===== src/rtl/limit_event_pkg.sv =====
`default_nettype none
// ============================================================================
//  Module      : limit_event_pkg
//  Description : Shared constants for the limit/mode event recorder. These
//                are the counter mode encodings, the event type codes and the
//                bit positions of the event word. Building with TIMESTAMP_EN
//                defined widens each entry by an 8-bit timestamp.
//  Revision    : 1.0 - initial release
// ============================================================================
package limit_event_pkg;

    // Counter mode encodings, common to this block and the counter
    localparam logic [1:0] MODE_UP     = 2'b00;
    localparam logic [1:0] MODE_DOWN   = 2'b01;
    localparam logic [1:0] MODE_UPDOWN = 2'b10;
    localparam logic [1:0] MODE_HOLD   = 2'b11;

    // Event type field values
    localparam logic EVT_LIMIT = 1'b1;
    localparam logic EVT_MODE  = 1'b0;

    // Event word layout
    localparam int OVF_BIT   = 7;
    localparam int MODE_MSB  = 6;
    localparam int MODE_LSB  = 5;
    localparam int TYPE_BIT  = 4;
    localparam int COUNT_MSB = 3;
    localparam int COUNT_LSB = 0;
    localparam int EVT_W     = 8;

`ifdef TIMESTAMP_EN
    // The timestamp sits above the event word
    localparam int TS_W    = 8;
    localparam int TS_LSB  = 8;
    localparam int ENTRY_W = EVT_W + TS_W;
`else
    localparam int ENTRY_W = EVT_W;
`endif

    // Assemble the 8-bit event word from its fields
    function automatic logic [EVT_W-1:0] pack_event(
        input logic       ovf_mark,
        input logic [1:0] mode,
        input logic       evt_type,
        input logic [3:0] count
    );
        return {ovf_mark, mode, evt_type, count};
    endfunction

endpackage
`default_nettype wire


===== src/rtl/sync_fifo_core.sv =====
`default_nettype none
// ============================================================================
//  Module      : sync_fifo_core
//  Description : Single-clock FIFO with a show-ahead read port. When the FIFO
//                is full, a push is accepted only if a pop happens in the same
//                cycle. A pop while empty is ignored. The read data reads as
//                zero while the FIFO is empty.
//  Revision    : 1.0 - initial release
// ============================================================================
module sync_fifo_core #(
    parameter  int WIDTH = 8,
    parameter  int DEPTH = 8,
    localparam int AW    = $clog2(DEPTH)
) (
    input  logic             clk,
    input  logic             rst_n,
    input  logic             push,
    input  logic [WIDTH-1:0] wr_data,
    input  logic             pop,
    output logic [WIDTH-1:0] rd_data,
    output logic             full,
    output logic             empty,
    output logic [AW:0]      fill
);

    logic [WIDTH-1:0] mem [DEPTH];
    logic [AW-1:0]    wr_ptr;
    logic [AW-1:0]    rd_ptr;
    logic [AW:0]      count;
    logic             do_push;
    logic             do_pop;

    assign full    = (count == (AW+1)'(DEPTH));
    assign empty   = (count == '0);
    assign do_pop  = pop & ~empty;
    assign do_push = push & (~full | do_pop);
    assign fill    = count;
    assign rd_data = empty ? '0 : mem[rd_ptr];

    // Storage is written on accepted pushes only and is not reset
    always_ff @(posedge clk) begin
        if (do_push) begin
            mem[wr_ptr] <= wr_data;
        end
    end

    // Pointers wrap naturally at DEPTH; occupancy follows push/pop balance
    always_ff @(posedge clk or negedge rst_n) begin
        if (!rst_n) begin
            wr_ptr <= '0;
            rd_ptr <= '0;
            count  <= '0;
        end else begin
            if (do_push) begin
                wr_ptr <= wr_ptr + 1'b1;
            end
            if (do_pop) begin
                rd_ptr <= rd_ptr + 1'b1;
            end
            case ({do_push, do_pop})
                2'b10:   count <= count + 1'b1;
                2'b01:   count <= count - 1'b1;
                default: count <= count;
            endcase
        end
    end

endmodule
`default_nettype wire


===== src/rtl/limit_event_fifo.sv =====
`default_nettype none
// ============================================================================
//  Module      : limit_event_fifo
//  Description : Watches the counter's at_limit flag and mode select. Each
//                limit rising edge and each mode change is recorded as an
//                event word in a FIFO, which a consumer drains with
//                valid/ready. Events lost because the FIFO was full set a
//                sticky overflow flag, and the next stored entry is marked.
//                Define TIMESTAMP_EN to add an 8-bit cycle timestamp to each
//                entry.
//  Revision    : 1.0 - initial release
// ============================================================================
module limit_event_fifo
    import limit_event_pkg::*;
#(
    parameter  int DEPTH = 8,
    localparam int AW    = $clog2(DEPTH)
) (
    input  logic               clk,
    input  logic               rst_n,
    input  logic [3:0]         count_in,
    input  logic [1:0]         mode_in,
    input  logic               at_limit_in,
    input  logic               capture_en,
    input  logic               rd_ready,
    output logic               rd_valid,
    output logic [ENTRY_W-1:0] rd_data,
    output logic [AW:0]        fill,
    output logic               overflow
);

    logic               at_limit_q;
    logic [1:0]         mode_q;
    logic               pend_ovf;
    logic               limit_evt;
    logic               mode_evt;
    logic               any_evt;
    logic               pop;
    logic               full;
    logic               empty;
    logic               drop;
    logic [ENTRY_W-1:0] entry;

    // A limit event is a rising edge, so a flag held high is counted once
    assign limit_evt = at_limit_in & ~at_limit_q & capture_en;
    assign mode_evt  = (mode_in != mode_q) & capture_en;
    assign any_evt   = limit_evt | mode_evt;
    assign rd_valid  = ~empty;
    assign pop       = rd_valid & rd_ready;
    // A pop in the same cycle frees a slot, so only full-without-pop drops
    assign drop      = any_evt & full & ~pop;

`ifdef TIMESTAMP_EN
    logic [7:0] ts;

    // Free-running cycle counter, wraps from 255 to 0
    always_ff @(posedge clk or negedge rst_n) begin
        if (!rst_n) begin
            ts <= '0;
        end else begin
            ts <= ts + 1'b1;
        end
    end

    assign entry = {ts, pack_event(pend_ovf, mode_in,
                                   limit_evt ? EVT_LIMIT : EVT_MODE, count_in)};
`else
    // When both events occur together the entry is typed as a limit event;
    // the new mode still appears in the mode field
    assign entry = pack_event(pend_ovf, mode_in,
                              limit_evt ? EVT_LIMIT : EVT_MODE, count_in);
`endif

    // History tracks the inputs even while capture is disabled, so
    // re-enabling capture does not replay edges missed while it was off
    always_ff @(posedge clk or negedge rst_n) begin
        if (!rst_n) begin
            at_limit_q <= 1'b0;
            mode_q     <= MODE_UP;
        end else begin
            at_limit_q <= at_limit_in;
            mode_q     <= mode_in;
        end
    end

    // A drop marks the next accepted push; overflow stays set until reset
    always_ff @(posedge clk or negedge rst_n) begin
        if (!rst_n) begin
            pend_ovf <= 1'b0;
            overflow <= 1'b0;
        end else if (drop) begin
            pend_ovf <= 1'b1;
            overflow <= 1'b1;
        end else if (any_evt) begin
            pend_ovf <= 1'b0;
        end
    end

    sync_fifo_core #(
        .WIDTH (ENTRY_W),
        .DEPTH (DEPTH)
    ) u_fifo (
        .clk     (clk),
        .rst_n   (rst_n),
        .push    (any_evt),
        .wr_data (entry),
        .pop     (rd_ready),
        .rd_data (rd_data),
        .full    (full),
        .empty   (empty),
        .fill    (fill)
    );

endmodule
`default_nettype wire


===== config.mk =====
export PLATFORM = ihp-sg13g2
export DESIGN_NAME = limit_event_fifo
export DESIGN_NICKNAME = d
export VERILOG_FILES = /design/src/rtl/limit_event_pkg.sv /design/src/rtl/sync_fifo_core.sv /design/src/rtl/limit_event_fifo.sv
export SDC_FILE = /design/constraint.sdc
export NUM_CORES = 1
export LEC_CHECK = 0
export ABC_CLOCK_PERIOD_IN_PS = 1610
export BUFFER_PORTS_ARGS = -buffer_cell sg13g2_buf_2
export CORE_MARGIN = 17
export CORE_UTILIZATION = 50
export DETAILED_ROUTE_END_ITERATION = 10
export PLACE_DENSITY_LB_ADDON = 0.2
export RECOVER_POWER = 100
export SYNTH_ARGS = -nofsm -noshare
export SYNTH_HDL_FRONTEND = slang
export SYNTH_SLANG_ARGS = --single-unit

===== constraint.sdc =====
create_clock -name clk -period 1.61 [get_ports clk]
set_input_delay 0.2415 -clock clk [delete_from_list [all_inputs] [get_ports clk]]
set_output_delay 0.2415 -clock clk [all_outputs]
set_load 0.005 [all_outputs]

==> results of run 1 <==
==> worst max-delay path by stage <==
stage	end	slack, ns	depth (start not counted)
3_3_place_gp	u_fifo.mem[2][1]$_DFFE_PP_	0.15	7
6_report	rd_data[3]	0.11	5
5_1_grt	u_fifo.mem[7][5]$_DFFE_PP_	0.007	9
2_1_floorplan	u_fifo.mem[0][7]$_DFFE_PP_	0.16	6
3_5_place_dp	u_fifo.mem[1][6]$_DFFE_PP_	0.12	8
4_1_cts	rd_data[3]	0.02	6
==> tightest hold or removal path: stages <==
cell,delay [ns]
buf_2,0.08
nand2_1,0.04
xnor2_1,0.05
==> layer usage <==
| layer | global-route usage (%) | wire length (µm) | share of wire [%] |
|---|---|---|---|
| Metal2 | 17.0 | 5710 | 56 |
| Metal3 | 10.7 | 4520 | 44 |
| Metal4 | 0 | 32 | 0.31 |
| Metal5 | 0 | 0 | 0 |
==> logic make-up after synthesis <==
group / Yosys count / synth area share, %
AND/OR/NAND/NOR: 57 / 7.85
multiplexers: 81 / 26.9
flip-flops: 79 / 58.1
other: 1 / 0.109
AO/OA/AOI/OAI: 20 / 2.94
XOR/XNOR: 8 / 1.74
buffers and inverters: 19 / 2.37
==> flip-flops by register name, indices dropped and copies added, names as in the netlist <==
register / flops
u_fifo.fill: 4
at_limit_q: 1
u_fifo.mem: 64
mode_q: 2
u_fifo.rd_ptr: 3
u_fifo.wr_ptr: 3
overflow: 1
pend_ovf: 1
==> cell type report <==
cell class              count  area (µm²)  share of cell area [%]
clock buffers              17         392                    5.00
multi-input cells         166        2620                    33.3
inverters                   8        43.5                   0.555
clock inverters             1        5.44                  0.0694
repair buffers             53         454                    5.78
flip-flops and latches     79        3870                    49.3
tie cells                  64         464                    5.92
==> Yosys cell counts (3+ instances only) <==
library cell | instances | area share [%]
a21oi_1 | 11 | 1.5
buf_1 | 8 | 0.87
dfrbpq_1 | 79 | 58
inv_1 | 8 | 0.65
mux2_1 | 65 | 18
mux4_1 | 16 | 9.2
nand2_1 | 15 | 1.6
nand2b_1 | 11 | 1.5
nand3_1 | 3 | 0.41
nand4_1 | 3 | 0.49
nor2_1 | 6 | 0.65
nor2_2 | 5 | 0.82
nor2b_1 | 3 | 0.41
o21ai_1 | 5 | 0.68
xnor2_1 | 6 | 1.3
==> repair_timing <==
item / 4_1_cts / 5_1_grt
resized for setup: 1 / 1
endpoints found under the setup margin: 3 / 8
hold buffers: 1 / 2
endpoints found under the hold margin: 1 / 2
==> per-stage QoR <==
step	power, W	hold WS [ns]	std cells
6_report	0.00723	0.110	388
5_1_grt	0.00758	0.0892	388
4_1_cts	0.00730	0.000154	386
3_5_place_dp	0.00604	0.274	367
3_3_place_gp	0.00601	0.272	367
2_1_floorplan	0.00545	0.267	328
==> power breakdown <==
part / switching, W / internal, W
clock network: 0.000496 / 0.000750
registers: 0.000316 / 0.00373
logic: 0.000738 / 0.00120
total: 0.00155 / 0.00568
==> flow_summary.json, run 1 <==
{
  "outcome": "finished with violations",
  "violations": "max-fanout violations",
  "crit_start": "u_fifo.rd_ptr[0]$_DFFE_PN0P_",
  "syn-cell-area_mm2": 0.00666,
  "yosysWarningCount": 1,
  "drv_fanout": 1,
  "synthCells": 265,
  "max_slew_margin_pct": 87.6,
  "finalMaxSlewViolations": 0,
  "layout_common_cells": "79 x dfrbpq_1, 65 x mux2_1, 64 x tiehi",
  "antenna_found_initial": 0,
  "cap_viol_max_count": 0,
  "drcViolationCount": 0,
  "fin_area_mm2": 0.00785,
  "clock-sinks": 79,
  "wl_per_cell_um": 26.5,
  "area_growth_pct": 17.8,
  "initial_core_util_pct": 51.2,
  "worstPathCellList": "buf_2 -> mux4_1 -> nand2_1 -> a21oi_1 -> buf_2",
  "critical_path.most_common_cell": "buf_2",
  "fin_nets": 400,
  "cts_root_buf": "buf_4",
  "avgViaCountPerCell": 5.87,
  "r2r_cells": 6,
  "r2r_end": "u_fifo.mem[3][3]$_DFFE_PP_",
  "worst_pin_slew_ns": 0.310,
  "grt_pass1_wl_mm": 16.3,
  "reg2reg_from": "u_fifo.fill[3]$_DFFE_PN0P_",
  "die_h_um": 149,
  "port_buffers": 24,
  "power_density_mw_per_mm2": 921,
  "path_clk_slew_ns": 0.03,
  "ys_seq_area_share_pct": 58.1,
  "diodes": 0,
  "criticalPathCategory": "flip-flop to primary output",
  "layout-drive-gt1-share_pct": 11.6,
  "cts_tree": "built",
  "finalCriticalPeriod_ns": 1.50,
  "r2r_setup_slack_ns": 0.21,
  "routed_wl_mm": 10.3,
  "fmax_mhz": 667,
  "hold_path_class": "primary input to flip-flop",
  "io_pins": 25,
  "worstPathMaxFanout": 8,
  "clock_latency_ns": 0.34,
  "post-dp-hpwl_mm": 7.46,
  "final_common_cell": "dfrbpq_1",
  "overflow": 0,
  "dp_slack_ns": 0.124,
  "finClkSkew_ns": 0.00873,
  "setup_viol": 0,
  "finalHoldViolations": 0,
  "fillers": 635,
  "end_kind": "primary output",
  "grt_max_degree": 17,
  "nWellTaps": 0,
  "required_ns": 1.37,
  "min_from": "rd_ready",
  "rsz0062_at_grt": "no",
  "power_leakage_nw": 373,
  "ctsLongestPathBuffers": 2,
  "grt_pass1_vias": 2488,
  "die_area_mm2": 0.0223,
  "syn_avg_cell_area_um2": 25.1,
  "holdPathEnd": "u_fifo.rd_ptr[0]$_DFFE_PN0P_",
  "cp.arrival_ns": 1.26,
  "fin_crit_sh_pct": 93.2,
  "synth_seq_cells": 79,
  "setup-tns-final_ns": 0,
  "crit_family": "buffers and inverters",
  "path_buf_inv": 2,
  "dr.pass1.iters": 4,
  "core_area_mm2": 0.0130,
  "synthFlopType": "dfrbpq_1",
  "max_stage_delay_ns": 0.29,
  "drtIter0Drc": 147,
  "rows": 30,
  "crit_path_start_kind": "flip-flop",
  "cts_made_buffers": 17,
  "vias": 2278,
  "irDropWorstVdd_mv": 9.83,
  "die_w_um": 149,
  "ys_types": 28,
  "ctsHtreeMaxLevel": 4,
  "slowest_stage": "mux4_1",
  "holdPathStages": 3,
  "grt_usage_pct": 6.76,
  "routabilityCongestion": 0.442,
  "setup_ws_ns": 0.110,
  "postCtsSetupBuffers": 0,
  "fin_util_pct": 60.3,
  "detail-route-antenna-nets": 0,
  "placed_area_mm2": 0.00743
}
No activity file was read; power rests on OpenSTA's default activity.
==> run 2, diff against run 1 <==
Settings changed: CORE_UTILIZATION 50 to 40, RECOVER_POWER 100 to not set.
==> flow_summary.json, run 2 (same netlist as run 1, synthesis figures left out) <==
{
  "nWellTaps": 0,
  "layout_common_cells": "79 x dfrbpq_1, 65 x mux2_1, 64 x tiehi",
  "port_buffers": 24,
  "clock_latency_ns": 0.33,
  "r2r_end": "u_fifo.mem[1][3]$_DFFE_PP_",
  "cts_root_buf": "buf_4",
  "finClkSkew_ns": 0.00265,
  "max_slew_margin_pct": 85.7,
  "grt_max_degree": 17,
  "drv_fanout": 1,
  "layout-drive-gt1-share_pct": 15.4,
  "worst_pin_slew_ns": 0.360,
  "clock-sinks": 79,
  "overflow": 0,
  "finalCriticalPeriod_ns": 1.49,
  "reg2reg_from": "u_fifo.fill[3]$_DFFE_PN0P_",
  "required_ns": 1.37,
  "cp.arrival_ns": 1.25,
  "die_h_um": 163,
  "min_from": "rd_ready",
  "vias": 2206,
  "io_pins": 25,
  "r2r_setup_slack_ns": 0.16,
  "power_density_mw_per_mm2": 918,
  "holdPathStages": 3,
  "path_clk_slew_ns": 0.03,
  "fmax_mhz": 669,
  "post-dp-hpwl_mm": 7.75,
  "area_growth_pct": 18.6,
  "r2r_cells": 6,
  "antenna_found_initial": 0,
  "dr.pass1.iters": 4,
  "wl_per_cell_um": 27.5,
  "fillers": 894,
  "power_leakage_nw": 556,
  "initial_core_util_pct": 41.5,
  "setup-tns-final_ns": 0,
  "setup_ws_ns": 0.116,
  "cts_tree": "built",
  "postCtsSetupBuffers": 0,
  "cap_viol_max_count": 0,
  "drcViolationCount": 0,
  "diodes": 0,
  "rows": 33,
  "whs_ns": 0.126,
  "detail-route-antenna-nets": 0,
  "worstPathMaxFanout": 7,
  "grt_pass1_vias": 2380,
  "routabilityCongestion": 0.461,
  "end_kind": "primary output",
  "holdPathEnd": "u_fifo.rd_ptr[0]$_DFFE_PN0P_",
  "fin_crit_sh_pct": 92.8,
  "dp_slack_ns": 0.0120,
  "ctsHtreeMaxLevel": 4,
  "ctsLongestPathBuffers": 2,
  "regMostFlops": "u_fifo.mem",
  "violations": "max-fanout violations",
  "fin_nets": 401,
  "grt_usage_pct": 5.83,
  "core_area_mm2": 0.0160,
  "cts_made_buffers": 17,
  "setup_viol": 0,
  "hold_path_class": "primary input to flip-flop",
  "rsz0062_at_grt": "no",
  "grt_pass1_wl_mm": 16.6,
  "avgViaCountPerCell": 5.67,
  "die_area_mm2": 0.0266,
  "final_common_cell": "dfrbpq_1",
  "irDropWorstVdd_mv": 5.64,
  "fin_util_pct": 49.2,
  "crit_path_start_kind": "flip-flop",
  "outcome": "finished with violations",
  "drtIter0Drc": 117,
  "largest_reg_flops": 64,
  "routed_wl_mm": 10.7,
  "criticalPathCategory": "flip-flop to primary output",
  "finalHoldViolations": 0,
  "finalMaxSlewViolations": 0,
  "die_w_um": 163
}
-- run 2: cell count changes in the layout (fill, tap and decap cells not counted) --
cell and delta:
buf_8 +1, buf_1 -11, nor2_1 -4, nor3_1 +1, nor3_2 -1, buf_2 +11, nor2_2 +4
-- run 2: power breakdown --
| part | switching (W) | internal (W) |
|---|---|---|
| clock network | 0.000489 | 0.000750 |
| logic | 0.000734 | 0.00123 |
| registers | 0.000324 | 0.00373 |
| total | 0.00155 | 0.00570 |
-- run 2: worst max-delay path by stage --
stage	start	to	slack, ns	depth (start not counted)
3_5_place_dp	at_limit_in	u_fifo.mem[1][5]$_DFFE_PP_	0.01	7
2_1_floorplan	mode_in[1]	u_fifo.mem[0][7]$_DFFE_PP_	0.16	6
6_report	u_fifo.rd_ptr[1]$_DFFE_PN0P_	rd_data[0]	0.12	5
4_1_cts	u_fifo.rd_ptr[0]$_DFFE_PN0P_	rd_data[0]	0.009	5
3_3_place_gp	at_limit_in	u_fifo.mem[1][3]$_DFFE_PP_	0.07	7
5_1_grt	u_fifo.rd_ptr[0]$_DFFE_PN0P_	rd_data[3]	0.01	5
-- run 2: through the flow --
stage	area (µm²)	cells	power [W]
after global placement	7440	368	0.00604
final	7900	389	0.00725
after global routing	7900	389	0.00762
after CTS	7870	388	0.00732
after detailed placement	7440	368	0.00606
after floorplan	7120	328	0.00545
-- run 2: what timing repair did --
item | CTS | global route
endpoints found under the hold margin | 2 | 1
hold buffers | 2 | 1
setup endpoints to repair | 0 | 6
gates resized for setup | 0 | 3
-- run 2: critical path, stage by stage, from the launching register on --
cell	delay [ns]
dfrbpq_1	0.29
buf_2	0.20
mux4_1	0.12
nand2b_1	0.06
a21oi_1	0.13
buf_2	0.12
-- run 2: area by class of cell --
type	count	area (µm²)	area share, %
tie cells	64	464	5.88
inverters	8	43.5	0.551
flip-flops and latches	79	3870	49.0
multi-input cells	166	2620	33.2
repair buffers	54	497	6.30
clock buffers	17	392	4.96
clock inverters	1	5.44	0.0689
-- run 2: metal layers --
| metal | share of wire, % | track usage (%) | wire (µm) | vias up |
|---|---|---|---|---|
| Metal5 | 0 | 0 | 0 | - |
| Metal4 | 0.48 | 0 | 51 | 0 |
| Metal3 | 45 | 9.36 | 4760 | 11 |
| Metal2 | 55 | 14.5 | 5880 | 971 |
| Metal1 | - | - | - | 1224 |
